===== src/rtl/rr_resource_arbiter.sv =====
// ---------------------------------------------------------------------------
// rr_resource_arbiter
//
// Round-robin arbiter that shares one datapath resource between N_REQ
// requesters on a single clock. A grant is held until its owner drops its
// request or pulses done. After every grant there is one TURN cycle with no
// owner, then an IDLE cycle in which the next winner is picked.
//
// Optional feature macro: ARB_TIMEOUT_EN
//   When defined, a grant that lasts HOLD_MAX cycles with its request still
//   high and done low is forced off, and the sticky timeout flag is set.
//   When undefined, grants are unbounded and timeout is constant 0.
//
// Parameters
//   N_REQ     number of requesters (2..8)
//   ID_W      width of grant_id, 2**ID_W >= N_REQ
//   HOLD_MAX  maximum grant length in cycles (ARB_TIMEOUT_EN only)
//
// Ports
//   clk          sole clock, rising edge
//   rst_n        asynchronous active-low reset
//   req          level-sensitive request vector, one bit per requester
//   done         owner finished; only looked at while a grant is held
//   grant        one-hot grant to the current owner, zero when none
//   grant_valid  high while any grant bit is set
//   grant_id     binary index of the current owner, zero when none
//   busy         high while a grant is held or during the TURN cycle
//   timeout      sticky forced-release flag
// ---------------------------------------------------------------------------
module rr_resource_arbiter #(
  parameter int N_REQ    = 4,
  parameter int ID_W     = 2,
  parameter int HOLD_MAX = 8
) (
  input  logic             clk,
  input  logic             rst_n,
  input  logic [N_REQ-1:0] req,
  input  logic             done,
  output logic [N_REQ-1:0] grant,
  output logic             grant_valid,
  output logic [ID_W-1:0]  grant_id,
  output logic             busy,
  output logic             timeout
);

  // Elaboration-time sanity checks on the configuration.
  if ((N_REQ < 2) || (N_REQ > 8)) begin : g_bad_n_req
    $error("rr_resource_arbiter: N_REQ must be in 2..8");
  end
  if ((2 ** ID_W) < N_REQ) begin : g_bad_id_w
    $error("rr_resource_arbiter: ID_W too narrow for N_REQ");
  end
  if (HOLD_MAX < 1) begin : g_bad_hold_max
    $error("rr_resource_arbiter: HOLD_MAX must be at least 1");
  end

  typedef enum logic [1:0] {
    ST_IDLE  = 2'd0,
    ST_GRANT = 2'd1,
    ST_TURN  = 2'd2
  } state_t;

  state_t            state_q, state_d;
  logic [ID_W-1:0]   owner_q, owner_d;
  logic [ID_W-1:0]   ptr_q, ptr_d;
  logic [N_REQ-1:0]  grant_q, grant_d;
  logic              grant_valid_q, grant_valid_d;
  logic [ID_W-1:0]   grant_id_q, grant_id_d;
  logic              busy_q, busy_d;

  logic              win_found_s;
  logic [ID_W-1:0]   win_idx_s;
  logic              owner_req_s;
  logic              timeout_fire_s;
  logic              exit_s;

  // Index base+off folded back into 0..N_REQ-1 (off is always < N_REQ).
  function automatic logic [ID_W-1:0] wrap_idx(input logic [ID_W-1:0] base,
                                               input int              off);
    int sum;
    sum = int'(base) + off;
    if (sum >= N_REQ) begin
      sum = sum - N_REQ;
    end else begin
      sum = sum + 0;
    end
    return ID_W'(sum);
  endfunction

  // One-hot vector with only bit idx set.
  function automatic logic [N_REQ-1:0] to_onehot(input logic [ID_W-1:0] idx);
    logic [N_REQ-1:0] vec;
    vec      = '0;
    vec[idx] = 1'b1;
    return vec;
  endfunction

  // Successor of an owner index, used as the next priority pointer.
  function automatic logic [ID_W-1:0] next_ptr(input logic [ID_W-1:0] idx);
    logic [ID_W-1:0] nxt;
    if (idx == ID_W'(N_REQ - 1)) begin
      nxt = '0;
    end else begin
      nxt = idx + ID_W'(1);
    end
    return nxt;
  endfunction

  // Round-robin winner: first set request scanning from ptr upward, wrapping.
  always_comb begin
    win_found_s = 1'b0;
    win_idx_s   = '0;
    for (int i = 0; i < N_REQ; i++) begin
      if (!win_found_s && req[wrap_idx(ptr_q, i)]) begin
        win_found_s = 1'b1;
        win_idx_s   = wrap_idx(ptr_q, i);
      end else begin
        // An earlier candidate in scan order keeps priority.
      end
    end
  end

  // Only the owner's own request bit matters while a grant is held.
  assign owner_req_s = req[owner_q];

  // Release condition: owner drops its request, signals done, or times out.
  assign exit_s = (state_q == ST_GRANT) &&
                  (!owner_req_s || done || timeout_fire_s);

`ifdef ARB_TIMEOUT_EN
  localparam int CNT_W = $clog2(HOLD_MAX) + 1;

  logic [CNT_W-1:0] cnt_q, cnt_d;
  logic             timeout_q, timeout_d;

  // Forced release only when nothing else would have ended the grant.
  assign timeout_fire_s = (state_q == ST_GRANT) &&
                          (cnt_q == CNT_W'(HOLD_MAX)) &&
                          owner_req_s && !done;

  // Grant-length counter: 1 on the first grant cycle, cleared outside GRANT.
  always_comb begin
    cnt_d     = '0;
    timeout_d = timeout_q | timeout_fire_s;
    case (state_q)
      ST_IDLE: begin
        if (win_found_s) begin
          cnt_d = CNT_W'(1);
        end else begin
          cnt_d = '0;
        end
      end
      ST_GRANT: begin
        if (exit_s) begin
          cnt_d = '0;
        end else begin
          cnt_d = cnt_q + CNT_W'(1);
        end
      end
      ST_TURN: begin
        cnt_d = '0;
      end
      default: begin
        cnt_d = '0;
      end
    endcase
  end

  // Counter and sticky timeout flag registers.
  always_ff @(posedge clk or negedge rst_n) begin
    if (!rst_n) begin
      cnt_q     <= '0;
      timeout_q <= 1'b0;
    end else begin
      cnt_q     <= cnt_d;
      timeout_q <= timeout_d;
    end
  end

  assign timeout = timeout_q;
`else
  assign timeout_fire_s = 1'b0;
  assign timeout        = 1'b0;
`endif

  // Next-state and registered-output logic for the arbitration FSM.
  always_comb begin
    state_d       = state_q;
    owner_d       = owner_q;
    ptr_d         = ptr_q;
    grant_d       = grant_q;
    grant_valid_d = grant_valid_q;
    grant_id_d    = grant_id_q;
    busy_d        = busy_q;
    case (state_q)
      ST_IDLE: begin
        if (win_found_s) begin
          state_d       = ST_GRANT;
          owner_d       = win_idx_s;
          grant_d       = to_onehot(win_idx_s);
          grant_valid_d = 1'b1;
          grant_id_d    = win_idx_s;
          busy_d        = 1'b1;
        end else begin
          grant_d       = '0;
          grant_valid_d = 1'b0;
          grant_id_d    = '0;
          busy_d        = 1'b0;
        end
      end
      ST_GRANT: begin
        if (exit_s) begin
          state_d       = ST_TURN;
          ptr_d         = next_ptr(owner_q);
          grant_d       = '0;
          grant_valid_d = 1'b0;
          grant_id_d    = '0;
          busy_d        = 1'b1;
        end else begin
          state_d       = ST_GRANT;
        end
      end
      ST_TURN: begin
        // Exactly one dead cycle; the IDLE cycle that follows arbitrates.
        state_d       = ST_IDLE;
        grant_d       = '0;
        grant_valid_d = 1'b0;
        grant_id_d    = '0;
        busy_d        = 1'b0;
      end
      default: begin
        state_d       = ST_IDLE;
        grant_d       = '0;
        grant_valid_d = 1'b0;
        grant_id_d    = '0;
        busy_d        = 1'b0;
      end
    endcase
  end

  // FSM state, pointer and output registers.
  always_ff @(posedge clk or negedge rst_n) begin
    if (!rst_n) begin
      state_q       <= ST_IDLE;
      owner_q       <= '0;
      ptr_q         <= '0;
      grant_q       <= '0;
      grant_valid_q <= 1'b0;
      grant_id_q    <= '0;
      busy_q        <= 1'b0;
    end else begin
      state_q       <= state_d;
      owner_q       <= owner_d;
      ptr_q         <= ptr_d;
      grant_q       <= grant_d;
      grant_valid_q <= grant_valid_d;
      grant_id_q    <= grant_id_d;
      busy_q        <= busy_d;
    end
  end

  assign grant       = grant_q;
  assign grant_valid = grant_valid_q;
  assign grant_id    = grant_id_q;
  assign busy        = busy_q;

endmodule


===== config.mk =====
export PLATFORM = asap7
export DESIGN_NAME = rr_resource_arbiter
export DESIGN_NICKNAME = d
export VERILOG_FILES = /design/src/rtl/rr_resource_arbiter.sv
export SDC_FILE = /design/constraint.sdc
export NUM_CORES = 1
export LEC_CHECK = 0
export BUFFER_PORTS_ARGS = -buffer_cell BUFx2_ASAP7_75t_R
export CORE_MARGIN = 1
export CORE_UTILIZATION = 54
export CORNER = TC
export DETAILED_ROUTE_END_ITERATION = 8
export GPL_TIMING_DRIVEN = 0
export PLACE_DENSITY = 0.82
export SLEW_MARGIN = 10
export SYNTH_ARGS = -nofsm -noshare
export SYNTH_HDL_FRONTEND = slang
export SYNTH_SLANG_ARGS = --single-unit

===== constraint.sdc =====
# times in ps, capacitances in fF
create_clock -name clk -period 269 [get_ports clk]
set_input_delay 53.8 -clock clk [delete_from_list [all_inputs] [get_ports clk]]
set_output_delay 53.8 -clock clk [all_outputs]
set_load 10 [all_outputs]

==> impl_results.md, run 1 <==
* M2 WL at 67 um
* Maximum root-to-sink buffer count at 2
* M3 Usage GRT at roughly 14%
* Io pins at 16
* MaxCap Viol Count at 0
* Ys async rst share at 100.0%
* M2 Use GR at 12.79%
* Vias in the first global route at 839
* Cell chain of the critical path: INVx2 > AO211x2 > AND5x2 > AO32x2
* YS warnings at 1
* Max IR drop VDD at 8779 uV
* Global placer's final weighted congestion at 0.4832
* DRT iter0 DRCs at 11
* Antenna Diode Count at 0
* Die area at 44.38 um^2
* Hold Slack at 11.38 ps
* Final HPWL DP at about 160 um
* Crit-path max FO at 9
* Global-route layer with the greatest usage: M3
* Setup TNS at 0 ps
* Leakage power at 8.308 nW
* Number of distinct library cells after synthesis at 31
* GRT overflow at 0
* Unrepaired setup endpoints after global routing: false
* M4 wire len at between 20 and 25 um
* Final Cycle Share at 96.84%
* Delay-heaviest family, CP: flip-flops
* Final Power at 381.4 uW
* Buffers and inverters on the worst path at 1
* Crit-path max cell delay at 87 ps
* F_max at 3839 MHz
* Final instance area at 14.48 um^2
* Post-route ant nets at 0
* Initial Util at 59.19%
* Total vias in the final route at 870
* Die width at 6.662 um
* CORE AREA at 19.83 um^2
* CTS clk-pin slew, worst paths at about 23 ps
* Area added between synthesis and finish at 23.35%
* DP Cell Count at around 140
* Fraction of layout cells with a size suffix above 1 at 38.89%
* Crit path time final at 260.5 ps
* Post-CTS Setup Inserts at 0
* Fin. Hold Viols at 0
* Crit start category: flip-flop
* Global-route wire length before repair at roughly 360 um
* Layout Cells excl Fill at 140
* Synth Cell Area at 11.74 um^2
* Seq/Total Area, Yosys at 45.22%
* Drt total wl at 212 um
* CTS Hold Bufs at 0
* Ys flop type: DFFASRHQNx1
* CP max-delay cell: DFFASRHQNx1
* Worst Skew at between 2 and 3 ps
* PortBufs at 14
* Crit path arrival time at 286 ps
* M4 usage at about 3.2%
* DP Area at ~14 um^2
* TritonRoute pass-1 iters at 2
* Pwr Density at 26350 nW/um^2
* H-tree depth at 1
* Status: complete, no violations
* Post-CTS sizing at 0
* Largest net degree at the start of global routing at 15
* Final nets at 117
* Final Setup Violations at 0
* Crit. End Element: flip-flop
* Clock Latency Late Sink at 42 ps
* Total track usage at 6.651%
* Std-Cell Rows at 16
* Max Transition Viols Final at 0
* Drt drc at 0
* Root Driver: BUFx2
* Least-Margin Pin Slew at roughly 67 ps
* Syn avg cell area at between 0.15 and 0.2 um^2
* Slew headroom at ~79%
* Syn Inst Count at 78
* WL M3 at 112 um
* Die height at around 6.7 um
* Crit Path Class: reg2reg
* Required time of the critical path at slightly below 300 ps
* CTS Buf Count at 3
* Hold Path Class: in2async
* Synth Register Bits at 14
* TritonCTS clock tree: built
* Routed vias/inst at around 6.2
* Drt wl/cell at roughly 1.5 um
* Clk sink count at 14
cell families (layout without fill, tap and decap cells):
group	after synthesis	in the layout	share of synthesized area (%)
flip-flops	14	14	45.22
AND/OR/NAND/NOR	18	18	16.77
AO/OA/AOI/OAI	25	25	28.20
XOR/XNOR	1	1	1.366
other	2	15	0.7453
buffers and inverters	18	35	7.702
final cells by class:
class                           instances  area [um^2]
Multi-Input combinational cell         44        5.438
Tap cell                               32       0.9331
Timing Repair Buffer                   14        1.021
Inverter                               16       0.7436
Clock buffer                            3       0.2187
Buffer                                  2       0.1604
Sequential cell                        14        5.307
Fill cell                             119        5.351
Tie cell                               15       0.6561
path summary, 6_finish.rpt:
path | startpoint | end | slack [ps] | cells after the start
worst max-delay path | owner_q[0] | grant[1] | 8 | 4
worst min-delay path | rst_n | grant[0] | 11 | 1
worst max register to register | owner_q[0] | grant[1] | 8 | 4
worst min register to register | busy | busy | 58 | 1
max in group asynchronous | rst_n | ptr_q[1] | 239 | 1
min in group clk | done | ptr_q[1] | 46 | 4
where the power goes:
part	total, mW	switching, mW	internal, mW
clock	0.0300	0.0184	0.0116
combinational	0.228	0.142	0.0867
sequential	0.123	0.0245	0.0984
total	0.381	0.185	0.197
metal layers:
layer  vias up  part of all wire [%]
M3          50                    53
M5           0                   3.8
M6           0                     0
M2         487                    32
M1         323                     -
M4          10                    11
M7           -                     0
sequential cells by signal, indices dropped and copies added (netlist names):
name         flops
ptr_q            2
owner_q          2
grant            4
grant_valid      1
busy             1
state_q          2
grant_id         2
cell usage after synthesis, types with 2 or more instances:
| library cell | number | area (um^2) |
|---|---|---|
| AND2x2 | 5 | 0.4374 |
| AND3x1 | 2 | 0.1750 |
| AND4x1 | 2 | 0.2041 |
| AO211x2 | 2 | 0.4666 |
| AO21x1 | 5 | 0.4374 |
| AO32x1 | 2 | 0.2333 |
| AO32x2 | 6 | 0.7873 |
| DFFASRHQNx1 | 14 | 5.307 |
| INVx1 | 13 | 0.5686 |
| INVx2 | 3 | 0.1750 |
| NAND2x1 | 3 | 0.2624 |
| OA211x2 | 2 | 0.2333 |
layout by cell type (no fill, tap or decap), types with 3 or more instances in the layout:
master       netlist  final
DFFASRHQNx1       14     14
AO21x1             5      5
INVx2              3      3
BUFx2              1     18
INVx1             13     13
NAND2x1            3      3
TIEHIx1            1     14
AND2x2             5      5
AO32x2             6      6
through the flow:
stage,worst slack [ps],util [%]
final,8.497,73.01
after floorplan,27.21,-
after global placement,15.47,71.91
after global routing,4.069,73.01
after detailed placement,12.45,71.91
after CTS,10.62,73.01
No activity file was read; power rests on OpenSTA's default activity.
==> run 2, diff against run 1 <==
--- a/config.mk
+++ b/config.mk
@@ -11,7 +11,8 @@
 export CORNER = TC
 export DETAILED_ROUTE_END_ITERATION = 8
 export GPL_TIMING_DRIVEN = 0
-export PLACE_DENSITY = 0.82
+export PLACE_DENSITY_LB_ADDON = 0.05
+export RECOVER_POWER = 100
 export SLEW_MARGIN = 10
 export SYNTH_ARGS = -nofsm -noshare
 export SYNTH_HDL_FRONTEND = slang
==> run 2 against run 1 <==
  * Clock skew is 0.22 ps higher
  * Final cell count grew 0.71%
  * Sequential power barely moved
  * Sequential cell count is the same
  * Clock power is 45% higher
  * First-iteration DRC count rose to 3.5 times the previous value
  * Via count fell by 4.4%
  * Setup slack improved by 1.7 ps
  * Critical endpoint is now grant_id[0]
  * Largest cell class unchanged
  * Highest routed layer unchanged
==> impl_results.md, run 2 (synthesis gave the netlist of run 1 again) <==
* Status: complete, no violations
* Leakage power at 8.546 nW
* Initial Util at 59.19%
* Crit path arrival time at 284 ps
* Final Setup Violations at 0
* Final Cycle Share at 96.23%
* F_max at 3863 MHz
* H-tree depth at 1
* Std-Cell Rows at 16
* Max reg flops at 4
* Drt drc at 0
* Most frequent cells in the layout: 18 x BUFx2, 14 x DFFASRHQNx1, 14 x TIEHIx1, 13 x INVx1, 6 x AO32x2
* Area added between synthesis and finish at 24.84%
* Drt total wl at just under 200 um
* CTS Hold Bufs at 0
* Crit-path max FO at 9
* Internal reg-to-reg setup slack at a little over 10 ps
* Final HPWL DP at 155 um
* CORE AREA at 19.83 um^2
* Routed vias/inst at 5.901
* Crit path time final at about 260 ps
* Root Driver: BUFx2
* Switch Pwr at about 180 uW
* Global placer's final weighted congestion at 0.4788
* Hold Slack at 9.529 ps
* Crit. End Element: flip-flop
* Antenna Diode Count at 0
* Final instance area at 14.65 um^2
* Layout Cells excl Fill at 141
* CTS clk-pin slew, worst paths at around 26 ps
* Die area at 44.38 um^2
* Maximum root-to-sink buffer count at 2
* Required time of the critical path at 295 ps
* Least-Margin Pin Slew at 64.11 ps
* RR Endpoint: grant_id[0]
* Fillcell total at 107
* Crit Path Class: reg2reg
* Total vias in the final route at 832
* Die width at 6.662 um
* GRT overflow at 0
* DP Cell Count at 137
* FF/Latch Area at ~5.3 um^2
* Fin. Hold Viols at 0
* DP Area at between 10 and 15 um^2
* Global-route wire length before repair at between 300 and 400 um
* MaxCap Viol Count at 0
* TritonCTS clock tree: built
* Post-CTS sizing at 0
* TritonRoute pass-1 iters at 2
* Max Transition Viols Final at 0
* Slew headroom at between 70% and 80%
* Clock share of power at between 10% and 20%
* Final design utilization at 73.90%
* Unrepaired setup endpoints after global routing: false
* Crit start category: flip-flop
* Worst r2r path cells at 4
* Post-route setup slack at 10.15 ps
* Post-route ant nets at 0
* Placement Setup Slack at approximately 14 ps
* PortBufs at 14
* Clk sink count at 14
* Comb power frac at 57.8%
* Sw Ratio at a little under half
* Clock Latency Late Sink at 42 ps
* Worst r2r src: owner_q[0]
* Final Power at 392.1 uW
* DRT iter0 DRCs at 39
* Setup TNS at 0 ps
* Final nets at 117
* Total track usage at under 10%
* Most common cell after layout, fill and taps aside: BUFx2
* CTS Buf Count at 3
* Post-CTS Setup Inserts at 0
* Int Pwr at 208.9 uW
* Pwr Density at roughly 27000 nW/um^2
* Vias in the first global route at 806
* Largest net degree at the start of global routing at 15
* Worst Skew at 2.950 ps
* Hold Path Class: in2async
* Die height at approximately 6.7 um
* Drt wl/cell at 1.390 um
* Fraction of layout cells with a size suffix above 1 at 39.45%
* Io pins at 16
* Max IR drop VDD at 8343 uV
* Fraction of power consumed by sequential logic at 31.1%
* Area of the multi-input gates at 5.438 um^2
-- run 2: cell count changes in the layout (fill, tap and decap cells not counted), sizes merged --
cell,delta
BUF,+1
-- run 2: critical path, cell delays in order (launching register included) --
cell         delay (ps)
DFFASRHQNx1          86
INVx2                21
AO211x2              41
AND5x2               55
AO32x2               37
-- run 2: routing by layer --
metal | global-route usage, % | wire length, um
M2 | 12.56 | 73
M7 | 0 | 0
M5 | 2.883 | 8
M6 | 0 | 0
M4 | 2.913 | 20
M3 | 11.37 | 94
-- run 2: power by group through the flow --
stage               Clock [mW]  Combinational, mW  Sequential (mW)
floorplan                    0              0.194            0.120
global placement             0              0.225            0.124
detailed placement           0              0.227            0.124
CTS                     0.0437              0.227            0.123
global route            0.0458              0.236            0.124
finish                  0.0436              0.226            0.122
-- run 2: worst max-delay path by stage --
stage                       end  slack [ps]       start
global placement       grant[2]          15  owner_q[0]
detailed placement     grant[0]          14  owner_q[0]
CTS                 grant_id[0]          10  owner_q[0]
finish              grant_id[0]          10  owner_q[0]
floorplan              grant[0]          27  owner_q[0]
global route        grant_id[0]           1  owner_q[0]
-- run 2: layout make-up --
class	count	share of cell area, %
Multi-Input combinational cell	44	37.11
Sequential cell	14	36.22
Timing Repair Buffer	14	6.965
Tap cell	32	6.368
Inverter	16	5.075
Tie cell	15	4.478
Clock buffer	4	2.687
Buffer	2	1.095
==> run 3, diff against run 2 <==
--- a/config.mk
+++ b/config.mk
@@ -6,7 +6,7 @@
 export NUM_CORES = 1
 export LEC_CHECK = 0
 export BUFFER_PORTS_ARGS = -buffer_cell BUFx2_ASAP7_75t_R
-export CORE_MARGIN = 1
+export CORE_MARGIN = 1.5
 export CORE_UTILIZATION = 54
 export CORNER = TC
 export DETAILED_ROUTE_END_ITERATION = 8
==> run 3 against run 2 <==
  * Cell area did not move
  * Highest routed layer unchanged
  * Critical path depth did not move
  * Clock power barely moved
  * Clock skew barely moved
  * Largest cell class unchanged
  * Critical endpoint unchanged
==> impl_results.md, run 3 (synthesis gave the netlist of run 1 again) <==
* Status: complete, no violations
* CTS Hold Bufs at 0
* Max reg flops at 4
* Die width at 7.662 um
* DP Area at around 14 um^2
* CTS clk-pin slew, worst paths at around 26 ps
* Area of the multi-input gates at 5.438 um^2
* Io pins at 16
* Crit Path Class: reg2reg
* Total track usage at 4.630%
* Die area at 58.71 um^2
* Fraction of layout cells with a size suffix above 1 at 39.45%
* Fillcell total at between 100 and 150
* Crit-path max FO at 9
* F_max at 3861 MHz
* Crit. End Element: flip-flop
* Final design utilization at 73.04%
* Drt total wl at slightly above 200 um
* Final instance area at 14.65 um^2
* PortBufs at 14
* Clk sink count at 14
* Root Driver: BUFx2
* DP Cell Count at between 100 and 150
* TritonCTS clock tree: built
* Antenna Diode Count at 0
* Max Transition Viols Final at 0
* Crit path time final at around 260 ps
* Vias in the first global route at around 780
* Leakage power at 8.546 nW
* Die height at around 7.7 um
* Clock Latency Late Sink at 42 ps
* Maximum root-to-sink buffer count at 2
* Fin. Hold Viols at 0
* Hold Path Class: in2async
* Layout Cells excl Fill at 141
* Post-CTS sizing at 0
* Least-Margin Pin Slew at 65.83 ps
* Routed vias/inst at 5.872
* Required time of the critical path at about 290 ps
* Unrepaired setup endpoints after global routing: false
* Most frequent cells in the layout: 18 x BUFx2, 14 x DFFASRHQNx1, 14 x TIEHIx1, 13 x INVx1, 6 x AO32x2
* Pwr Density at 26850 nW/um^2
* Final nets at approximately 120
* Worst Skew at 2.954 ps
* Total vias in the final route at 828
* Std-Cell Rows at 16
* Hold Slack at slightly below 9 ps
* Most common cell after layout, fill and taps aside: BUFx2
* MaxCap Viol Count at 0
* Crit path arrival time at 285 ps
* Final Cycle Share at a little over nine tenths
* Crit start category: flip-flop
* Setup TNS at 0 ps
* Area added between synthesis and finish at 24.84%
* Final HPWL DP at 161.6 um
* Max IR drop VDD at 9130 uV
* DRT iter0 DRCs at 37
* Global-route wire length before repair at around 350 um
* Post-CTS Setup Inserts at 0
* H-tree depth at 1
* Drt drc at 0
* Initial Util at 58.50%
* Final Setup Violations at 0
* CTS Buf Count at 3
* TritonRoute pass-1 iters at 3
* Largest net degree at the start of global routing at 15
* CORE AREA at 20.06 um^2
* Post-route ant nets at 0
* Slew headroom at 79.43%
* GRT overflow at 0
* FF/Latch Area at 5.307 um^2
* Drt wl/cell at 1.454 um
* Global placer's final weighted congestion at 0.5027
run 3: cell counts in the layout (fill, tap and decap cells not counted):
Identical to the previous run, type by type.
run 3: worst max-delay path: stages, from the launching register on:
cell	delay, ps
DFFASRHQNx1	87
INVx2	22
AO211x2	41
AND5x2	55
AO32x2	36
run 3: stage by stage:
step | power [mW] | setup slack (ps)
global placement | 0.3488 | 14.97
floorplan | 0.3144 | 27.21
CTS | 0.3945 | 10.78
global route | 0.4077 | 4.466
detailed placement | 0.3514 | 13.70
finish | 0.3934 | 9.980
run 3: power breakdown:
| part | total [mW] | switching [mW] | internal (mW) | leakage, nW |
|---|---|---|---|---|
| clock network | 0.0437 | 0.0198 | 0.0238 | 0.443 |
| logic | 0.228 | 0.141 | 0.0867 | 5.79 |
| registers | 0.122 | 0.0238 | 0.0984 | 2.32 |
run 3: layout make-up:
class	instances	share of cell area [%]
well taps	32	6.368
flip-flops and latches	14	36.22
tie cells	15	4.478
multi-input cells	44	37.11
repair buffers	14	6.965
plain buffers	2	1.095
inverters	16	5.075
clock buffers	4	2.687
run 3: path summary, 6_finish.rpt:
path	endpoint	slack [ps]	startpoint	cells after the start
min reg2reg	busy	56	busy	1
max reg2reg	grant_id[0]	10	owner_q[0]	4
max	grant_id[0]	10	owner_q[0]	4
max in group asynchronous	state_q[1]	239	rst_n	1
min in group clk	ptr_q[1]	46	done	4
min	grant[0]	9	rst_n	1
run 3: layer usage:
layer  up-vias  GRT usage, %  wire length (um)
M5           0         2.009                 7
M3          48         8.485               102
M6           0             0                 0
M1         324             -                 -
M4          11         2.047                22
M7           -             0                 0
M2         445         10.23                73
